File: src/rtl/cache_pkg.sv
// Shared encodings and geometry helpers for the direct-mapped parameterised cache.
package cache_pkg;

  localparam logic [1:0] ST_IDLE      = 2'd0;
  localparam logic [1:0] ST_LOOKUP    = 2'd1;
  localparam logic [1:0] ST_WRITEBACK = 2'd2;
  localparam logic [1:0] ST_REFILL    = 2'd3;

  localparam logic OP_READ  = 1'b0;
  localparam logic OP_WRITE = 1'b1;

  function automatic int idx_w(input int lines);
    return $clog2(lines);
  endfunction

  function automatic int tag_w(input int addr_w, input int lines);
    return addr_w - $clog2(lines);
  endfunction

endpackage

File: src/rtl/cache_array.sv
// Line storage: valid/dirty bits (cleared on reset) plus tag and data arrays,
// read asynchronously and written through one port with per-field enables.
module cache_array
  import cache_pkg::*;
#(
  parameter int LINES  = 16,
  parameter int TAG_W  = 12,
  parameter int DATA_W = 32,
  parameter int IDX_W  = idx_w(LINES)
) (
  input  logic              clk_i,
  input  logic              rst_i,
  input  logic [IDX_W-1:0]  rd_idx_i,
  output logic              rd_valid_o,
  output logic              rd_dirty_o,
  output logic [TAG_W-1:0]  rd_tag_o,
  output logic [DATA_W-1:0] rd_data_o,
  input  logic [IDX_W-1:0]  wr_idx_i,
  input  logic              we_valid_i,
  input  logic              we_dirty_i,
  input  logic              we_tag_i,
  input  logic              we_data_i,
  input  logic              wr_valid_i,
  input  logic              wr_dirty_i,
  input  logic [TAG_W-1:0]  wr_tag_i,
  input  logic [DATA_W-1:0] wr_data_i
);

  logic [LINES-1:0]  valid_q;
  logic [LINES-1:0]  dirty_q;
  logic [TAG_W-1:0]  tag_q  [LINES];
  logic [DATA_W-1:0] data_q [LINES];

  always_ff @(posedge clk_i) begin
    if (rst_i) begin
      valid_q <= '0;
      dirty_q <= '0;
    end else begin
      if (we_valid_i) valid_q[wr_idx_i] <= wr_valid_i;
      if (we_dirty_i) dirty_q[wr_idx_i] <= wr_dirty_i;
    end
  end

  // Tag and data carry no reset; a cleared valid bit makes their contents irrelevant.
  always_ff @(posedge clk_i) begin
    if (we_tag_i)  tag_q[wr_idx_i]  <= wr_tag_i;
    if (we_data_i) data_q[wr_idx_i] <= wr_data_i;
  end

  assign rd_valid_o = valid_q[rd_idx_i];
  assign rd_dirty_o = dirty_q[rd_idx_i];
  assign rd_tag_o   = tag_q[rd_idx_i];
  assign rd_data_o  = data_q[rd_idx_i];

endmodule

File: src/rtl/param_cache.sv
// Direct-mapped write-back, write-allocate cache with one-word lines,
// dirty-line writeback and saturating hit/miss counters.
module param_cache
  import cache_pkg::*;
#(
  parameter int ADDR_W = 16,
  parameter int DATA_W = 32,
  parameter int LINES  = 16,
  parameter int CNT_W  = 16
) (
  input  logic              clk,
  input  logic              rst,
  input  logic              cpu_read,
  input  logic              cpu_write,
  input  logic [ADDR_W-1:0] cpu_addr,
  input  logic [DATA_W-1:0] cpu_wdata,
  output logic [DATA_W-1:0] cpu_rdata,
  output logic              cpu_done,
  output logic              cpu_busy,
  output logic              mem_read,
  output logic              mem_write,
  output logic [ADDR_W-1:0] mem_addr,
  output logic [DATA_W-1:0] mem_wdata,
  input  logic [DATA_W-1:0] mem_rdata,
  input  logic              mem_ack,
  output logic [CNT_W-1:0]  hit_count,
  output logic [CNT_W-1:0]  miss_count,
  output logic [1:0]        dbg_state
);

  localparam int IDX_W = idx_w(LINES);
  localparam int TAG_W = tag_w(ADDR_W, LINES);
  localparam logic [CNT_W-1:0] CNT_ONE = CNT_W'(1);

  logic [1:0]        state_q, state_d;
  logic              op_q, op_d;
  logic [ADDR_W-1:0] addr_q, addr_d;
  logic [DATA_W-1:0] wdata_q, wdata_d;
  logic [DATA_W-1:0] rdata_q, rdata_d;
  logic              done_q, done_d;
  logic [CNT_W-1:0]  hit_q, hit_d;
  logic [CNT_W-1:0]  miss_q, miss_d;

  logic [IDX_W-1:0]  req_idx;
  logic [TAG_W-1:0]  req_tag;
  logic              line_valid, line_dirty, hit;
  logic [TAG_W-1:0]  line_tag;
  logic [DATA_W-1:0] line_data;
  logic              we_valid, we_dirty, we_tag, we_data;
  logic              wr_valid, wr_dirty;
  logic [TAG_W-1:0]  wr_tag;
  logic [DATA_W-1:0] wr_data;

  assign req_idx = addr_q[IDX_W-1:0];
  assign req_tag = addr_q[ADDR_W-1:IDX_W];
  assign hit     = line_valid && (line_tag == req_tag);

  cache_array #(
    .LINES (LINES),
    .TAG_W (TAG_W),
    .DATA_W(DATA_W),
    .IDX_W (IDX_W)
  ) u_array (
    .clk_i     (clk),
    .rst_i     (rst),
    .rd_idx_i  (req_idx),
    .rd_valid_o(line_valid),
    .rd_dirty_o(line_dirty),
    .rd_tag_o  (line_tag),
    .rd_data_o (line_data),
    .wr_idx_i  (req_idx),
    .we_valid_i(we_valid),
    .we_dirty_i(we_dirty),
    .we_tag_i  (we_tag),
    .we_data_i (we_data),
    .wr_valid_i(wr_valid),
    .wr_dirty_i(wr_dirty),
    .wr_tag_i  (wr_tag),
    .wr_data_i (wr_data)
  );

  always_ff @(posedge clk) begin
    if (rst) state_q <= ST_IDLE;
    else     state_q <= state_d;
  end

  // mem_read/mem_write are valid strobes held until mem_ack (ready); a transfer
  // completes on the edge where both are high, and that same edge drops the strobe.
  always_comb begin
    state_d = state_q;
    case (state_q)
      ST_IDLE:      if (cpu_read || cpu_write) state_d = ST_LOOKUP;
      ST_LOOKUP: begin
        if (hit)                           state_d = ST_IDLE;
        else if (line_valid && line_dirty) state_d = ST_WRITEBACK;
        else                               state_d = ST_REFILL;
      end
      ST_WRITEBACK: if (mem_ack) state_d = ST_REFILL;
      ST_REFILL:    if (mem_ack) state_d = ST_IDLE;
      default:      state_d = ST_IDLE;
    endcase
  end

  always_comb begin
    cpu_busy  = (state_q != ST_IDLE);
    mem_read  = 1'b0;
    mem_write = 1'b0;
    mem_addr  = '0;
    mem_wdata = '0;
    we_valid  = 1'b0;
    we_dirty  = 1'b0;
    we_tag    = 1'b0;
    we_data   = 1'b0;
    wr_valid  = 1'b0;
    wr_dirty  = 1'b0;
    wr_tag    = req_tag;
    wr_data   = wdata_q;
    op_d      = op_q;
    addr_d    = addr_q;
    wdata_d   = wdata_q;
    rdata_d   = rdata_q;
    done_d    = 1'b0;
    hit_d     = hit_q;
    miss_d    = miss_q;
    case (state_q)
      ST_IDLE: begin
        if (cpu_read || cpu_write) begin
          op_d    = cpu_write ? OP_WRITE : OP_READ;
          addr_d  = cpu_addr;
          wdata_d = cpu_wdata;
        end
      end
      ST_LOOKUP: begin
        if (hit) begin
          done_d = 1'b1;
          hit_d  = (&hit_q) ? hit_q : hit_q + CNT_ONE;
          if (op_q == OP_WRITE) begin
            we_data  = 1'b1;
            we_dirty = 1'b1;
            wr_dirty = 1'b1;
          end else begin
            rdata_d = line_data;
          end
        end else begin
          miss_d = (&miss_q) ? miss_q : miss_q + CNT_ONE;
        end
      end
      ST_WRITEBACK: begin
        mem_write = 1'b1;
        mem_addr  = {line_tag, req_idx};
        mem_wdata = line_data;
      end
      ST_REFILL: begin
        mem_read = 1'b1;
        mem_addr = addr_q;
        if (mem_ack) begin
          we_valid = 1'b1;
          we_dirty = 1'b1;
          we_tag   = 1'b1;
          we_data  = 1'b1;
          wr_valid = 1'b1;
          wr_dirty = (op_q == OP_WRITE);
          // A write miss merges its own word over the fill data.
          wr_data  = (op_q == OP_WRITE) ? wdata_q : mem_rdata;
          done_d   = 1'b1;
          if (op_q == OP_READ) rdata_d = mem_rdata;
        end
      end
      default: ;
    endcase
  end

  always_ff @(posedge clk) begin
    if (rst) begin
      op_q    <= OP_READ;
      addr_q  <= '0;
      wdata_q <= '0;
      rdata_q <= '0;
      done_q  <= 1'b0;
      hit_q   <= '0;
      miss_q  <= '0;
    end else begin
      op_q    <= op_d;
      addr_q  <= addr_d;
      wdata_q <= wdata_d;
      rdata_q <= rdata_d;
      done_q  <= done_d;
      hit_q   <= hit_d;
      miss_q  <= miss_d;
    end
  end

  assign cpu_rdata  = rdata_q;
  assign cpu_done   = done_q;
  assign hit_count  = hit_q;
  assign miss_count = miss_q;
  assign dbg_state  = state_q;

endmodule

File: config.mk
export PLATFORM = ihp-sg13g2
export DESIGN_NAME = param_cache
export DESIGN_NICKNAME = d
export VERILOG_FILES = /design/src/rtl/cache_pkg.sv /design/src/rtl/cache_array.sv /design/src/rtl/param_cache.sv
export SDC_FILE = /design/constraint.sdc
export NUM_CORES = 1
export LEC_CHECK = 0
export ABC_AREA = 1
export BUFFER_PORTS_ARGS = -buffer_cell sg13g2_buf_4
export CAP_MARGIN = 30
export CORE_ASPECT_RATIO = 0.9
export CORE_MARGIN = 20
export CORE_UTILIZATION = 35
export DETAILED_ROUTE_END_ITERATION = 10
export HOLD_SLACK_MARGIN = 0.03
export MAX_ROUTING_LAYER = Metal4
export SLEW_MARGIN = 20
export SYNTH_ARGS = -nofsm -noshare
export SYNTH_HDL_FRONTEND = slang
export SYNTH_SLANG_ARGS = --single-unit
File: constraint.sdc
create_clock -name clk -period 2.4 [get_ports clk]
set_clock_uncertainty 0.1 [all_clocks]
set_input_delay 0 -clock clk [delete_from_list [all_inputs] [get_ports clk]]
set_output_delay 0 -clock clk [all_outputs]
set_load 0.05 [all_outputs]
# == After elaboration in Yosys (flattened, before gate mapping) ==
# Memories as Yosys holds them, arrays and structs flattened. A register that Yosys moved wholly into a read port is not among the register bits.
# Index checks and enable logic that the tools add are counted.
# totals
mem_bits_ro,0
latchBits,0
ramBits,704
reg_bits,148
n_memories,2
wordCells,87
# op_classes
addsub,2
div,0
n_reduce_logical,14
n_shift,0
n_eq_ne,10
n_mul,0
muxes,44
n_bitwise,3
magnitude_cmp,2
# mem_list
memory,words,word_bits,rd,rd_ports_with_merged_regs,write_ports,line,rtl
u_array.data_q,16,32,1,1,1,cache_array.sv:32,logic [DATA_W-1:0] data_q [LINES];
u_array.tag_q,16,12,1,1,1,cache_array.sv:31,logic [TAG_W-1:0] tag_q [LINES];
# ops
op,n
2-to-1 mux 32 bit,8
case mux 32 bit (2 select lines),1
"adder 16 x 1 -> 16 bit, second input constant",2
bitwise mux 16 bit,2
case mux 16 bit (2 select lines),1
AND reduction 16 bit,2
2-to-1 mux 1 bit,17
2-to-1 mux 4 bit,4
equality test 12 bit,1
"inequality test 2 bit, second input constant",6
AND reduction 3 bit,3
binary-select mux 1 bit (select 4 bit),2
2-to-1 mux 2 bit,4
case mux 2 bit (4 select lines),1
case mux 1 bit (2 select lines),3
"< comparator 4 x 5 -> 1 bit, second input constant",1
AND reduction 5 bit,1
demux 1 bit (select 4 bit),1
"equality test 2 bit, second input constant",2
">= comparator 4 x 1 -> 1 bit, second input constant",1
nonzero test 2 bit,2
logical AND 1 bit,3
NOT 1 bit,3
"equality test 2 x 1 -> 1 bit, second input constant",1
other kinds (3),3

# == Longest topological paths before layout ==
# Gate-level depths: netlist of run 1.
# depth
depth_word,7
ltp_mapped,24
ltp_nobuf,19

# == Modules after synthesis ==
# A second synthesis of run 1 with hierarchy kept.
# unflattened
hier_cells,5337
hier_area_um2,80764.2
# by_module_without_submodules
mod,area_per_inst_um2,seq_area_each_um2,cells_each,instances
cache_array,68638.8,36055.8,4449,1
param_cache,12125.4,5682.7,888,1

# == Worst setup path before layout of run 1 ==
# No wires, ideal clock.
# synth_path
path_type,register to register
start,reg (tool-made name)
end,mem u_array.data_q[0][13]
required_ns,2.179
arrival_ns,1.774
path_stages_with_launch,23
path_slack_ns,0.405
path_cell_list,dfrbpq_1 buf_16 buf_16 buf_16 nor2_1 nor3_2 nand2b_1 nand3_1 nand2_2 nand2_2 nand2_1 nand3_1 nor2_2 nand3_1 nand2_2 buf_8 buf_16 nand3_1 buf_4 buf_16 buf_16 nor2_2 a21oi_2
# synth_rtl
element,line
to (decl),cache_array.sv:32

==> results of run 1 <==
## layout make-up
type | instances | area share, %
Clock buffer | 129 | 5.224
Inverter | 667 | 3.287
Multi-Input combinational cell | 3315 | 28.95
Sequential cell | 856 | 37.44
Tie cell | 856 | 5.547
Timing Repair Buffer | 1277 | 19.55
## flip-flops by register name (all words and copies together) (netlist names), named ones only
signal,flops
miss_count,16
hit_count,16
u_array.tag_q,192
cpu_done,1
u_array.dirty_q,16
wdata_q,32
op_q,1
cpu_rdata,32
addr_q,16
u_array.data_q,512
u_array.valid_q,16
dbg_state,2
## stage by stage
stage                     instance area (sq um)  cells  power, uW
after floorplan                           90690   6174      24120
after global placement                    95550   6727      26610
after detailed placement                  95560   6728      26700
after CTS                                106000   7056      39410
after global routing                     112000   7100      41240
final                                    112000   7100      39900
## logic make-up after synthesis
group                  count (synthesis)  synth area share (%)
AO/OA/AOI/OAI                       1441                 17.86
flip-flops                           856                 49.63
AND/OR/NAND/NOR                     1870                 18.74
XOR/XNOR                               4               0.06872
other                                  1              0.008590
buffers and inverters               1147                 13.69
## placed cells by master (no fill, tap or decap), drive strengths merged, types with 17 or more instances in the layout
master / count
buf: 1283
nand3b: 20
o21ai: 516
dlygate4sd3: 123
nand2: 616
tiehi: 856
nor3: 19
nand3: 476
a21oi: 906
nor2b: 22
nand2b: 52
a22oi: 17
dfrbpq: 856
inv: 667
nor2: 649
## power groups by stage
stage                     combinational [uW]  clock, uW  sequential [uW]
after floorplan                         4070          0            20100
after global placement                  6660          0            20000
after detailed placement                6730          0            20000
after CTS                               7320      12300            19800
after global routing                    8580      12800            19900
final                                   7870      12200            19800
## metal layers
metal	vias to the layer above	global-route usage [%]	share of wire [%]
Metal1	20554	-	-
Metal2	17910	20.06	50
Metal3	1014	14.59	46
Metal4	0	0.4402	4.0
Metal5	-	-	0
## worst max-delay path, delay by kind of cell (launching register included)
kind / cells / cell delay [ns]
buffers and inverters: 10 / 0.95
AOI/OAI and AO/OA: 3 / 0.22
DFF: 1 / 0.21
and+or+nand+nor: 11 / 0.97
## timing repair
action,4_1_cts,5_1_grt
endpoints found under the setup margin,626,628
pin swaps,41,78
gates resized for setup,309,653
hold endpoints to repair,477,0
hold buffers,123,0
cloned,0,0
setup buffers,77,75
## worst max-delay path by stage
stage                        start                      to  slack [ns]  depth (start not counted)
after floorplan           register   u_array.data_q[0][13]        0.41                         22
after global placement    register  u_array.data_q[11][24]       -0.33                         20
after detailed placement  register    u_array.data_q[8][8]       -0.45                         21
after CTS                 register   u_array.data_q[8][12]       -0.20                         23
after global routing      register  u_array.data_q[10][13]       -0.40                         23
final                     register   u_array.data_q[3][23]       -0.18                         24
==> key figures, run 1 <==
STA
  – Final Hold Fails: 0
  – Fin crit share: 107.4%
  – Slew headroom: 79.77%
  – Max Slew Vio Count: 0
  – Final WS setup: -0.1768 ns
  – Worst hold margin: 0.1510 ns
  – Fin Setup TNS: -50.40 ns
  – Tmin final: 2.577 ns
  – Max Clk Rate: 388.1 MHz
  – RSZ-0062 raised after global routing: yes
  – Max-fanout violation count: 1
  – Final setup violation count: roughly 520
  – Slew @ Worst Pin: 0.5074 ns

Routing
  – First-pass detailed-route iteration total: 5
  – Antenna-violating nets left: 0
  – Drc violations: 0
  – Routed wire length: 197500 microns
  – Routed wl Metal3: 90010 microns
  – DR WL Metal4: 7962 microns
  – DR WL/cell: between 20 and 30 microns
  – Metal2 WL: 99530 microns
  – First DRT Iteration DRCs: between 2000 and 2500
  – Via Count: 39478
  – Drt via density: 5.560

Placement
  – DP HPWL: approximately 150000 microns
  – Routability cong.: roughly 0.68
  – Dpl ws: -0.4536 ns
  – Number of port buffers: ~200

Cells and area
  – Final nets: 7182
  – Antenna Cells: 0
  – Area grow syn2layout: 32.57%
  – Filler cells: approximately 13000
  – Reg area: roughly 42000 sq um
  – Final Util: 46.94%
  – Area of the multi-input gates: approximately 32000 sq um
  – Proportion of layout cells with a drive suffix above 1: 26.54%

Worst setup path
  – CP Cell Sequence: buf_8 > buf_16 > buf_16 > buf_16 > o21ai_1 > a21oi_1 > nand2_2 > nand3_1 > nand3_1 > nand2_2 > nor2_2 > nand2_2 > nor2_2 > nand3_1 > buf_4 > nand2_2 > buf_8 > buf_1 > nand3_1 > buf_4 > buf_16 > buf_1 > nor2_1 > a21oi_2
  – CP Class: reg2reg
  – Worst EP required: 2.55 ns
  – RR Endpoint: u_array.data_q[3][23]
  – Data arrival, critical path: 2.73 ns
  – Setup crit start kind: register
  – R2R Setup Slk: -0.18 ns
  – Worst Path Max Fanout: 8
  – Setup crit end kind: register
  – Critical-path top delay cell: dfrbpq_2
  – Register-to-Register Path Depth: 24
  – Worst stage delay on the critical path: 0.21 ns

Floorplan
  – Site row count: 122
  – Total core area: approximately 240000 sq um
  – Die width: approximately 560 microns
  – Initial Utilization: between 30% and 40%
  – Vert. Die Dim: 506.1 microns
  – Total Die Area: 282400 sq um
  – Num tapcells: 0
  – Boundary Pins: 203

Synthesis
  – Sequential-to-total area share from yosys stat: around 50%
  – Area share of the largest cell type after synthesis: 49.63%
  – Most frequent cell after synthesis: dfrbpq_1
  – Commonest cells post-synth: dfrbpq_1, inv_1, nand2_1, a21oi_1, o21ai_1
  – Flops & latches, synth: approximately 860
  – Syn avg cell area: 15.88 sq um
  – Yosys top cell by area: dfrbpq_1
  – Post-synth top flop: dfrbpq_1
  – Unique cell type count in the Yosys netlist: 34
  – Synthesis Warnings: 1
  – Post-synthesis cell area: approximately 84000 sq um
  – Synth area leaders: dfrbpq_1, a21oi_2, a21oi_1, o21ai_1, nand3_1
  – Syn Inst Count: 5319

Min path
  – Worst Hold End: wdata_q[6]
  – Hold depth: 4
  – Min-delay src: cpu_wdata[6]
  – Hold crit path type: in2reg

Clocking
  – CTS buffer count: about 120
  – Worst-skew pair later-pin latency: around 0.38 ns
  – Clock transition at path regs: 0.03 ns
  – Max clock buf depth: 3
  – Clock Tree Root: buf_16
  – CTS tree: built
  – CTS H-tree depth: 4
  – CTS sink count: 856

Pwr
  – Pwr/cell area: 356.3 nW/um^2
  – Sw power: 9539 uW
  – Switching Share: a little under a quarter
  – Max VDD drop: 12180 uV
  – Combinational power share: 19.7%
  – LEAKAGE: 8.892 uW
  – Register share of total power: 49.7%
  – Clk pwr share: 30.5%
  – Int Power: 30350 uW

Job
  – Max Cap Viol: 0

GRT
  – Grt ovf: 0
  – First-pass GRT wire length: 288700 microns
  – Antenna violations before repair: 0
  – Overall Global Routing Usage: 11.91%
  – Vias in the first global route: 39992
  – Largest net degree at the start of global routing: 17

Outcome
  – Status: finished with violations
  – Failing checks: max-fanout violations, negative setup slack
Power figures use the tool's default switching activity.
==> inputs of run 2 (changes only) <==
--- a/config.mk
+++ b/config.mk
@@ -12,4 +12,5 @@
 export CORE_MARGIN = 20
 export CORE_UTILIZATION = 35
+export CTS_CLUSTER_DIAMETER = 100
 export DETAILED_ROUTE_END_ITERATION = 10
 export HOLD_SLACK_MARGIN = 0.03
==> constraint.sdc (replaced) <==
create_clock -name clk -period 2.4 [get_ports clk]
set_clock_uncertainty 0.1 [all_clocks]
set_input_delay 0 -clock clk [delete_from_list [all_inputs] [get_ports clk]]
set_output_delay 0 -clock clk [all_outputs]
set_load 0.1 [all_outputs]
==> key figures, run 2 (synthesized netlist as in run 1, its figures left out) <==
STA
  – Final WS setup: -0.2071 ns (was -0.1768 ns)
  – Slew @ Worst Pin: 0.4625 ns (was 0.5074 ns)
  – Max Slew Vio Count: 0 (unchanged)
  – Final Hold Fails: 0 (unchanged)
  – RSZ-0062 raised after global routing: yes (unchanged)
  – Max Clk Rate: 383.6 MHz (was 388.1 MHz)
  – Final setup violation count: 574 (was 521)
  – Tmin final: 2.607 ns (was 2.577 ns)
  – Fin crit share: 108.6% (was 107.4%)
  – Max-fanout violation count: 1 (unchanged)
  – Slew headroom: 81.55% (was 79.77%)

Cells and area
  – Proportion of layout cells with a drive suffix above 1: 21.52% (was 26.54%)
  – Filler cells: 14143 (was 13462)
  – Final nets: 7128 (was 7182)
  – Commonest cells after routing, fill and taps aside: tiehi, dfrbpq_1, inv_1 (unchanged)
  – Post-Layout Cell Count: 7048 (was 7100)
  – Commonest non-fill, non-tap cell in the layout: tiehi (unchanged)
  – Largest reg by FF count: u_array.data_q (unchanged)
  – Area grow syn2layout: 25.57% (was 32.57%)
  – Max reg flops: 512 (unchanged)
  – Largest regs: u_array.data_q (512), u_array.tag_q (192) (unchanged)
  – Antenna Cells: 0 (unchanged)
  – Finished Cell Area: 106100 sq um (was 112000 sq um)

Clocking
  – CTS buffer count: 125 (was 124)
  – CTS sink count: 856 (unchanged)
  – CTS H-tree depth: 4 (unchanged)
  – CTS tree: built (unchanged)
  – Clock transition at path regs: 0.03 ns (about the same)
  – Clock Tree Root: buf_16 (unchanged)
  – Max clock buf depth: 3 (unchanged)
  – Worst-skew pair later-pin latency: 0.38 ns (about the same)

Worst setup path
  – CP Class: reg2reg (unchanged)
  – CP most frequent cell: nand3_1
  – Data arrival, critical path: 2.75 ns (was 2.73 ns)
  – R2R Setup Slk: -0.21 ns (was -0.18 ns)
  – Worst EP required: 2.54 ns (was 2.55 ns)
  – Worst stage delay on the critical path: 0.22 ns (was 0.21 ns)
  – Setup crit start kind: register (unchanged)
  – Worst Path Max Fanout: 8 (unchanged)
  – Setup crit end kind: register (unchanged)
  – Critical-path top delay cell: dfrbpq_2 (unchanged)
  – Register-to-Register Path Depth: 24 (unchanged)
  – CP Cell Sequence: buf_8 > inv_8 > buf_8 > buf_1 > nand2_1 > nand3_1 > nand3_1 > nand3_1 > nand3_1 > nand2_2 > nor2_1 > nand2_2 > nor2_2 > nand3_1 > buf_4 > nand2_2 > buf_8 > nand3_1 > buf_2 > buf_8 > buf_4 > buf_8 > buf_4 > a21oi_1 (was buf_8 > buf_16 > buf_16 > buf_16 > o21ai_1 > a21oi_1 > nand2_2 > nand3_1 > nand3_1 > nand2_2 > nor2_2 > nand2_2 > nor2_2 > nand3_1 > buf_4 > nand2_2 > buf_8 > buf_1 > nand3_1 > buf_4 > buf_16 > buf_1 > nor2_1 > a21oi_2)
  – RR Endpoint: u_array.data_q[0][0] (was u_array.data_q[3][23])

GRT
  – Metal2 Usage GRT: 20.66% (was 20.06%)
  – Overall Global Routing Usage: 11.91% (about the same)
  – Metal4 Resource Use GR: 0.2688% (was 0.4402%)
  – Largest net degree at the start of global routing: 17 (unchanged)
  – Grt peak-use layer: Metal2 (unchanged)
  – First-pass GRT wire length: 289600 microns (was 288700 microns)
  – Metal3 usage: 14.26% (was 14.59%)
  – Antenna violations before repair: 0 (unchanged)
  – Vias in the first global route: 39752 (was 39992)
  – Grt ovf: 0 (unchanged)

Pwr
  – LEAKAGE: 9.057 uW (was 8.892 uW)
  – Pwr/cell area: 375.5 nW/um^2 (was 356.3 nW/um^2)
  – Max VDD drop: 12910 uV (was 12180 uV)
  – Total power: 39830 uW (was 39900 uW)

Floorplan
  – Boundary Pins: 203 (unchanged)
  – Vert. Die Dim: 506.1 microns (unchanged)
  – Site row count: 122 (unchanged)
  – Die width: 557.9 microns (unchanged)
  – Num tapcells: 0 (unchanged)
  – Total core area: 238600 sq um (unchanged)
  – Initial Utilization: 35.41% (unchanged)
  – Total Die Area: 282400 sq um (unchanged)

Placement
  – DP Area: 96020 sq um (was 95560 sq um)
  – DP HPWL: 148600 microns (was 146800 microns)
  – Number of port buffers: 202 (unchanged)
  – # placed instances: 6742 (was 6728)
  – Routability cong.: 0.6837 (was 0.6773)

Routing
  – Metal2 WL: 98950 microns (was 99530 microns)
  – Antenna-violating nets left: 0 (unchanged)
  – Routed wl Metal3: 86940 microns (was 90010 microns)
  – Drt via density: 5.526 (was 5.560)
  – First-pass detailed-route iteration total: 5 (unchanged)
  – DR WL/cell: 27.27 microns (was 27.82 microns)
  – DR WL Metal4: 6327 microns (was 7962 microns)
  – Via Count: 38948 (was 39478)
  – First DRT Iteration DRCs: 1947 (was 2204)
  – Drc violations: 0 (unchanged)
  – Routed wire length: 192200 microns (was 197500 microns)

Outcome
  – Failing checks: max-fanout violations, negative setup slack (unchanged)
  – Status: finished with violations (unchanged)

Min path
  – Min-delay src: cpu_addr[4] (was cpu_wdata[6])
  – Hold crit path type: in2reg (unchanged)
  – Hold depth: 4 (unchanged)
  – Worst Hold End: addr_q[4] (was wdata_q[6])

Job
  – Max Cap Viol: 0 (unchanged)
==> run 2: cell count changes in the layout (fill, tap and decap cells not counted), moves of 22 or more <==
cell / previous run / this run
buf_16: 300 / 192
a21oi_1: 461 / 523
buf_1: 413 / 467
nor2_2: 463 / 296
a21oi_2: 445 / 383
nand2_2: 67 / 45
nor2_1: 186 / 353
nand2_1: 549 / 571
buf_2: 113 / 140
==> run 2: what timing repair did <==
| item | CTS | global route |
|---|---|---|
| endpoints found under the hold margin | 495 | 0 |
| setup buffers | 46 | 6 |
| hold buffers | 123 | 0 |
| resized for setup | 200 | 93 |
| pin swaps | 38 | 9 |
| setup endpoints to repair | 622 | 623 |
==> run 2: worst max path at each step <==
stage                 start                endpoint  slack (ns)  cells after the start
4_1_cts            register  u_array.data_q[15][15]       -0.15                     23
6_report           register    u_array.data_q[0][0]       -0.21                     24
3_5_place_dp       register   u_array.data_q[4][24]       -0.49                     21
3_3_place_gp       register   u_array.data_q[4][30]       -0.42                     22
2_1_floorplan  hit_count[0]           hit_count[10]        0.21                     19
5_1_grt            register    u_array.data_q[0][0]       -0.39                     23
==> run 2: through the flow <==
step / TNS [ns] / setup WS (ns) / util [%] / hold WS (ns)
2_1_floorplan: 0 / 0.2127 / - / 0.01447
3_3_place_gp: -132.66 / -0.4199 / 40.23 / 0.06974
3_5_place_dp: -191.46 / -0.4867 / 40.24 / 0.07559
4_1_cts: -35.36 / -0.1474 / 44.16 / 0.03488
5_1_grt: -166.82 / -0.3885 / 44.46 / 0.03398
6_report: -53.52 / -0.2071 / 44.46 / 0.1385
==> run 2: metal layers <==
layer,vias up,share of wire (%)
Metal1,20459,-
Metal2,17720,51
Metal3,769,45
Metal4,0,3.3
Metal5,-,0
==> run 2: where the power goes <==
group	total [uW]	internal (uW)	switching [uW]
sequential	19800	19500	297
combinational	7730	2620	5110
clock	12300	7860	4390
==> run 2: area by class of cell <==
| cell class | instances | area [sq um] | area share (%) |
|---|---|---|---|
| flip-flops and latches | 856 | 41940 | 39.53 |
| multi-input cells | 3315 | 31340 | 29.55 |
| tie cells | 856 | 6213 | 5.856 |
| inverters | 667 | 3672 | 3.462 |
| clock inverters | 2 | 12.70 | 0.01197 |
| repair buffers | 1222 | 17010 | 16.03 |
| clock buffers | 130 | 5897 | 5.558 |
==> run 2: worst max-delay path: cells and delay by family, from the launching register on <==
| family | cells | cell delay, ns |
|---|---|---|
| flops | 1 | 0.22 |
| compound gates | 1 | 0.08 |
| simple gates | 12 | 1.07 |
| buf+inv | 11 | 0.99 |
==> inputs of run 3 (changes only) <==
CELL_PAD_IN_SITES_DETAIL_PLACEMENT = 1   (was not set)
CELL_PAD_IN_SITES_GLOBAL_PLACEMENT = 2   (was not set)
PLACE_DENSITY_LB_ADDON = 0.1   (was not set)
RECOVER_POWER = 100   (was not set)
==> key figures, run 3 (synthesized netlist as in run 1, its figures left out) <==
Outcome
  – Status: finished with violations (unchanged)
  – Failing checks: max-fanout violations, negative setup slack (unchanged)

Placement
  – Dpl ws: -0.3297 ns (was -0.4867 ns)
  – # placed instances: 6818 (was 6742)
  – Number of port buffers: 202 (unchanged)
  – DP HPWL: 170700 microns (was 148600 microns)
  – Routability cong.: 0.6586 (was 0.6837)

Min path
  – Min-delay src: cpu_wdata[4] (was cpu_addr[4])
  – Worst Hold End: wdata_q[4] (was addr_q[4])
  – Hold crit path type: in2reg (unchanged)
  – Hold depth: 4 (unchanged)

Worst setup path
  – Setup crit start kind: register (unchanged)
  – R2R Setup Slk: -0.16 ns (was -0.21 ns)
  – Worst EP required: 2.56 ns (was 2.54 ns)
  – Bufs and invs on worst path: 8 (was 11)
  – CP most frequent cell: nand3_1 (unchanged)
  – Critical-path top delay cell: dfrbpq_2 (unchanged)
  – Worst Path Max Fanout: 8 (unchanged)
  – Stages on the worst setup path: 23 (was 24)
  – CP Class: reg2reg (unchanged)
  – CP Cell Sequence: buf_16 > buf_1 > buf_4 > nand2_1 > o21ai_1 > a21oi_1 > nand2_1 > nand3_1 > nand2_2 > nand2_1 > nand2_2 > nand3_1 > nor2_2 > nand3_1 > buf_4 > nand2_2 > buf_8 > nand3_1 > buf_4 > buf_16 > buf_16 > nor2_2 > a21oi_2 (was buf_8 > inv_8 > buf_8 > buf_1 > nand2_1 > nand3_1 > nand3_1 > nand3_1 > nand3_1 > nand2_2 > nor2_1 > nand2_2 > nor2_2 > nand3_1 > buf_4 > nand2_2 > buf_8 > nand3_1 > buf_2 > buf_8 > buf_4 > buf_8 > buf_4 > a21oi_1)
  – Setup crit end kind: register (unchanged)
  – Worst stage delay on the critical path: 0.22 ns (about the same)
  – Register-to-Register Path Depth: 23 (was 24)
  – RR Endpoint: u_array.data_q[1][13] (was u_array.data_q[0][0])
  – Data arrival, critical path: 2.71 ns (was 2.75 ns)
  – CP delay by family, top: simple AND/OR/NAND/NOR gates (unchanged)

Cells and area
  – Antenna Cells: 0 (unchanged)
  – Largest regs: u_array.data_q (512), u_array.tag_q (192) (unchanged)
  – Commonest cells after routing, fill and taps aside: tiehi, dfrbpq_1, inv_1 (unchanged)
  – Proportion of layout cells with a drive suffix above 1: 25.03% (was 21.52%)
  – Commonest non-fill, non-tap cell in the layout: tiehi (unchanged)
  – Largest reg by FF count: u_array.data_q (unchanged)
  – Area grow syn2layout: 33.38% (was 25.57%)
  – Max reg flops: 512 (unchanged)
  – Post-Layout Cell Count: 7252 (was 7048)
  – Final nets: 7327 (was 7128)

Clocking
  – Clock Tree Root: buf_16 (unchanged)
  – CTS tree: built (unchanged)
  – Max clock buf depth: 3 (unchanged)
  – CTS H-tree depth: 4 (unchanged)
  – CTS buffer count: 126 (was 125)
  – Worst-skew pair later-pin latency: 0.38 ns (about the same)
  – CTS sink count: 856 (unchanged)
  – Clock transition at path regs: 0.03 ns (about the same)

Routing
  – Drc violations: 0 (unchanged)
  – DR WL/cell: 30.63 microns (was 27.27 microns)
  – Antenna-violating nets left: 0 (unchanged)
  – Routed wire length: 222100 microns (was 192200 microns)
  – First DRT Iteration DRCs: 1404 (was 1947)
  – Top sig layer: Metal4 (unchanged)
  – Via Count: 39097 (was 38948)
  – Metal2 WL: 117600 microns (was 98950 microns)
  – Routed wl Metal3: 101600 microns (was 86940 microns)
  – First-pass detailed-route iteration total: 5 (unchanged)
  – Drt via density: 5.391 (was 5.526)
  – DR WL Metal4: 2859 microns (was 6327 microns)

STA
  – Slew headroom: 72.09% (was 81.55%)
  – Tmin final: 2.556 ns (was 2.607 ns)
  – Max Clk Rate: 391.3 MHz (was 383.6 MHz)
  – Max Slew Vio Count: 0 (unchanged)
  – Max-fanout violation count: 1 (unchanged)
  – Final Hold Fails: 0 (unchanged)
  – Fin crit share: 106.5% (was 108.6%)
  – Final setup violation count: 548 (was 574)
  – Slew @ Worst Pin: 0.6998 ns (was 0.4625 ns)
  – RSZ-0062 raised after global routing: yes (unchanged)
  – Final WS setup: -0.1555 ns (was -0.2071 ns)

Floorplan
  – Total Die Area: 282400 sq um (unchanged)
  – Initial Utilization: 35.41% (unchanged)
  – Total core area: 238600 sq um (unchanged)
  – Die width: 557.9 microns (unchanged)
  – Num tapcells: 0 (unchanged)
  – Site row count: 122 (unchanged)
  – Vert. Die Dim: 506.1 microns (unchanged)
  – Boundary Pins: 203 (unchanged)

GRT
  – Antenna violations before repair: 1 (was 0)
  – Grt ovf: 0 (unchanged)
  – First-pass GRT wire length: 320400 microns (was 289600 microns)
  – Overall Global Routing Usage: 13.52% (was 11.91%)
  – Largest net degree at the start of global routing: 17 (unchanged)
  – Vias in the first global route: 41937 (was 39752)

Pwr
  – Pwr/cell area: 361.8 nW/um^2 (was 375.5 nW/um^2)
  – LEAKAGE: 8.138 uW (was 9.057 uW)
  – Max VDD drop: 10570 uV (was 12910 uV)

Job
  – Max Cap Viol: 0 (unchanged)
run 3: final cells by class:
class / instances / area (sq um)
Clock inverter: 8 / 52.62
Multi-Input combinational cell: 3315 / 32320
Timing Repair Buffer: 1420 / 22600
Tie cell: 856 / 6213
Sequential cell: 856 / 41940
Clock buffer: 130 / 5875
Inverter: 667 / 3692
Fill cell: 16039 / 125900
run 3: metal layers:
| layer | GRT usage, % | vias to the layer above |
|---|---|---|
| Metal2 | 22.84 | 17901 |
| Metal4 | 0.1584 | 0 |
| Metal5 | - | - |
| Metal3 | 16.80 | 289 |
| Metal1 | - | 20907 |
run 3: worst min-delay path: cells and delay by family:
family          cells  cell delay [ns]
buf+inv             2             0.45
compound gates      2             0.14
run 3: stage by stage:
step,hold WS (ns),total power [uW],instance area [sq um],TNS (ns),utilization [%]
final,0.1352,40770,112700,-51.32,47.22
after global routing,0.03888,42390,112700,-171.39,47.22
after CTS,0.03080,40710,106200,-45.52,44.49
after detailed placement,0.07105,27730,96190,-130.48,40.31
after global placement,0.06535,27660,96190,-101.60,40.31
after floorplan,0.01447,24580,90690,0,-
run 3: worst max path at each step:
stage	from	to
2_1_floorplan	hit_count[0]	hit_count[10]
3_3_place_gp	register	u_array.data_q[12][22]
3_5_place_dp	register	u_array.data_q[11][16]
4_1_cts	register	u_array.data_q[8][6]
5_1_grt	register	u_array.data_q[1][13]
6_report	register	u_array.data_q[1][13]
run 3: power by group:
group | total [uW] | internal (uW) | switching [uW]
Sequential | 19800 | 19500 | 286
Combinational | 8550 | 3060 | 5490
Clock | 12400 | 7840 | 4540
run 3: what timing repair did:
| action | in CTS | in global routing |
|---|---|---|
| setup endpoints to repair | 621 | 625 |
| endpoints found under the hold margin | 430 | 0 |
| setup buffers | 57 | 130 |
| hold buffers | 124 | 0 |
| gates resized for setup | 286 | 697 |
| pin swaps | 24 | 56 |
| gates cloned | 0 | 0 |
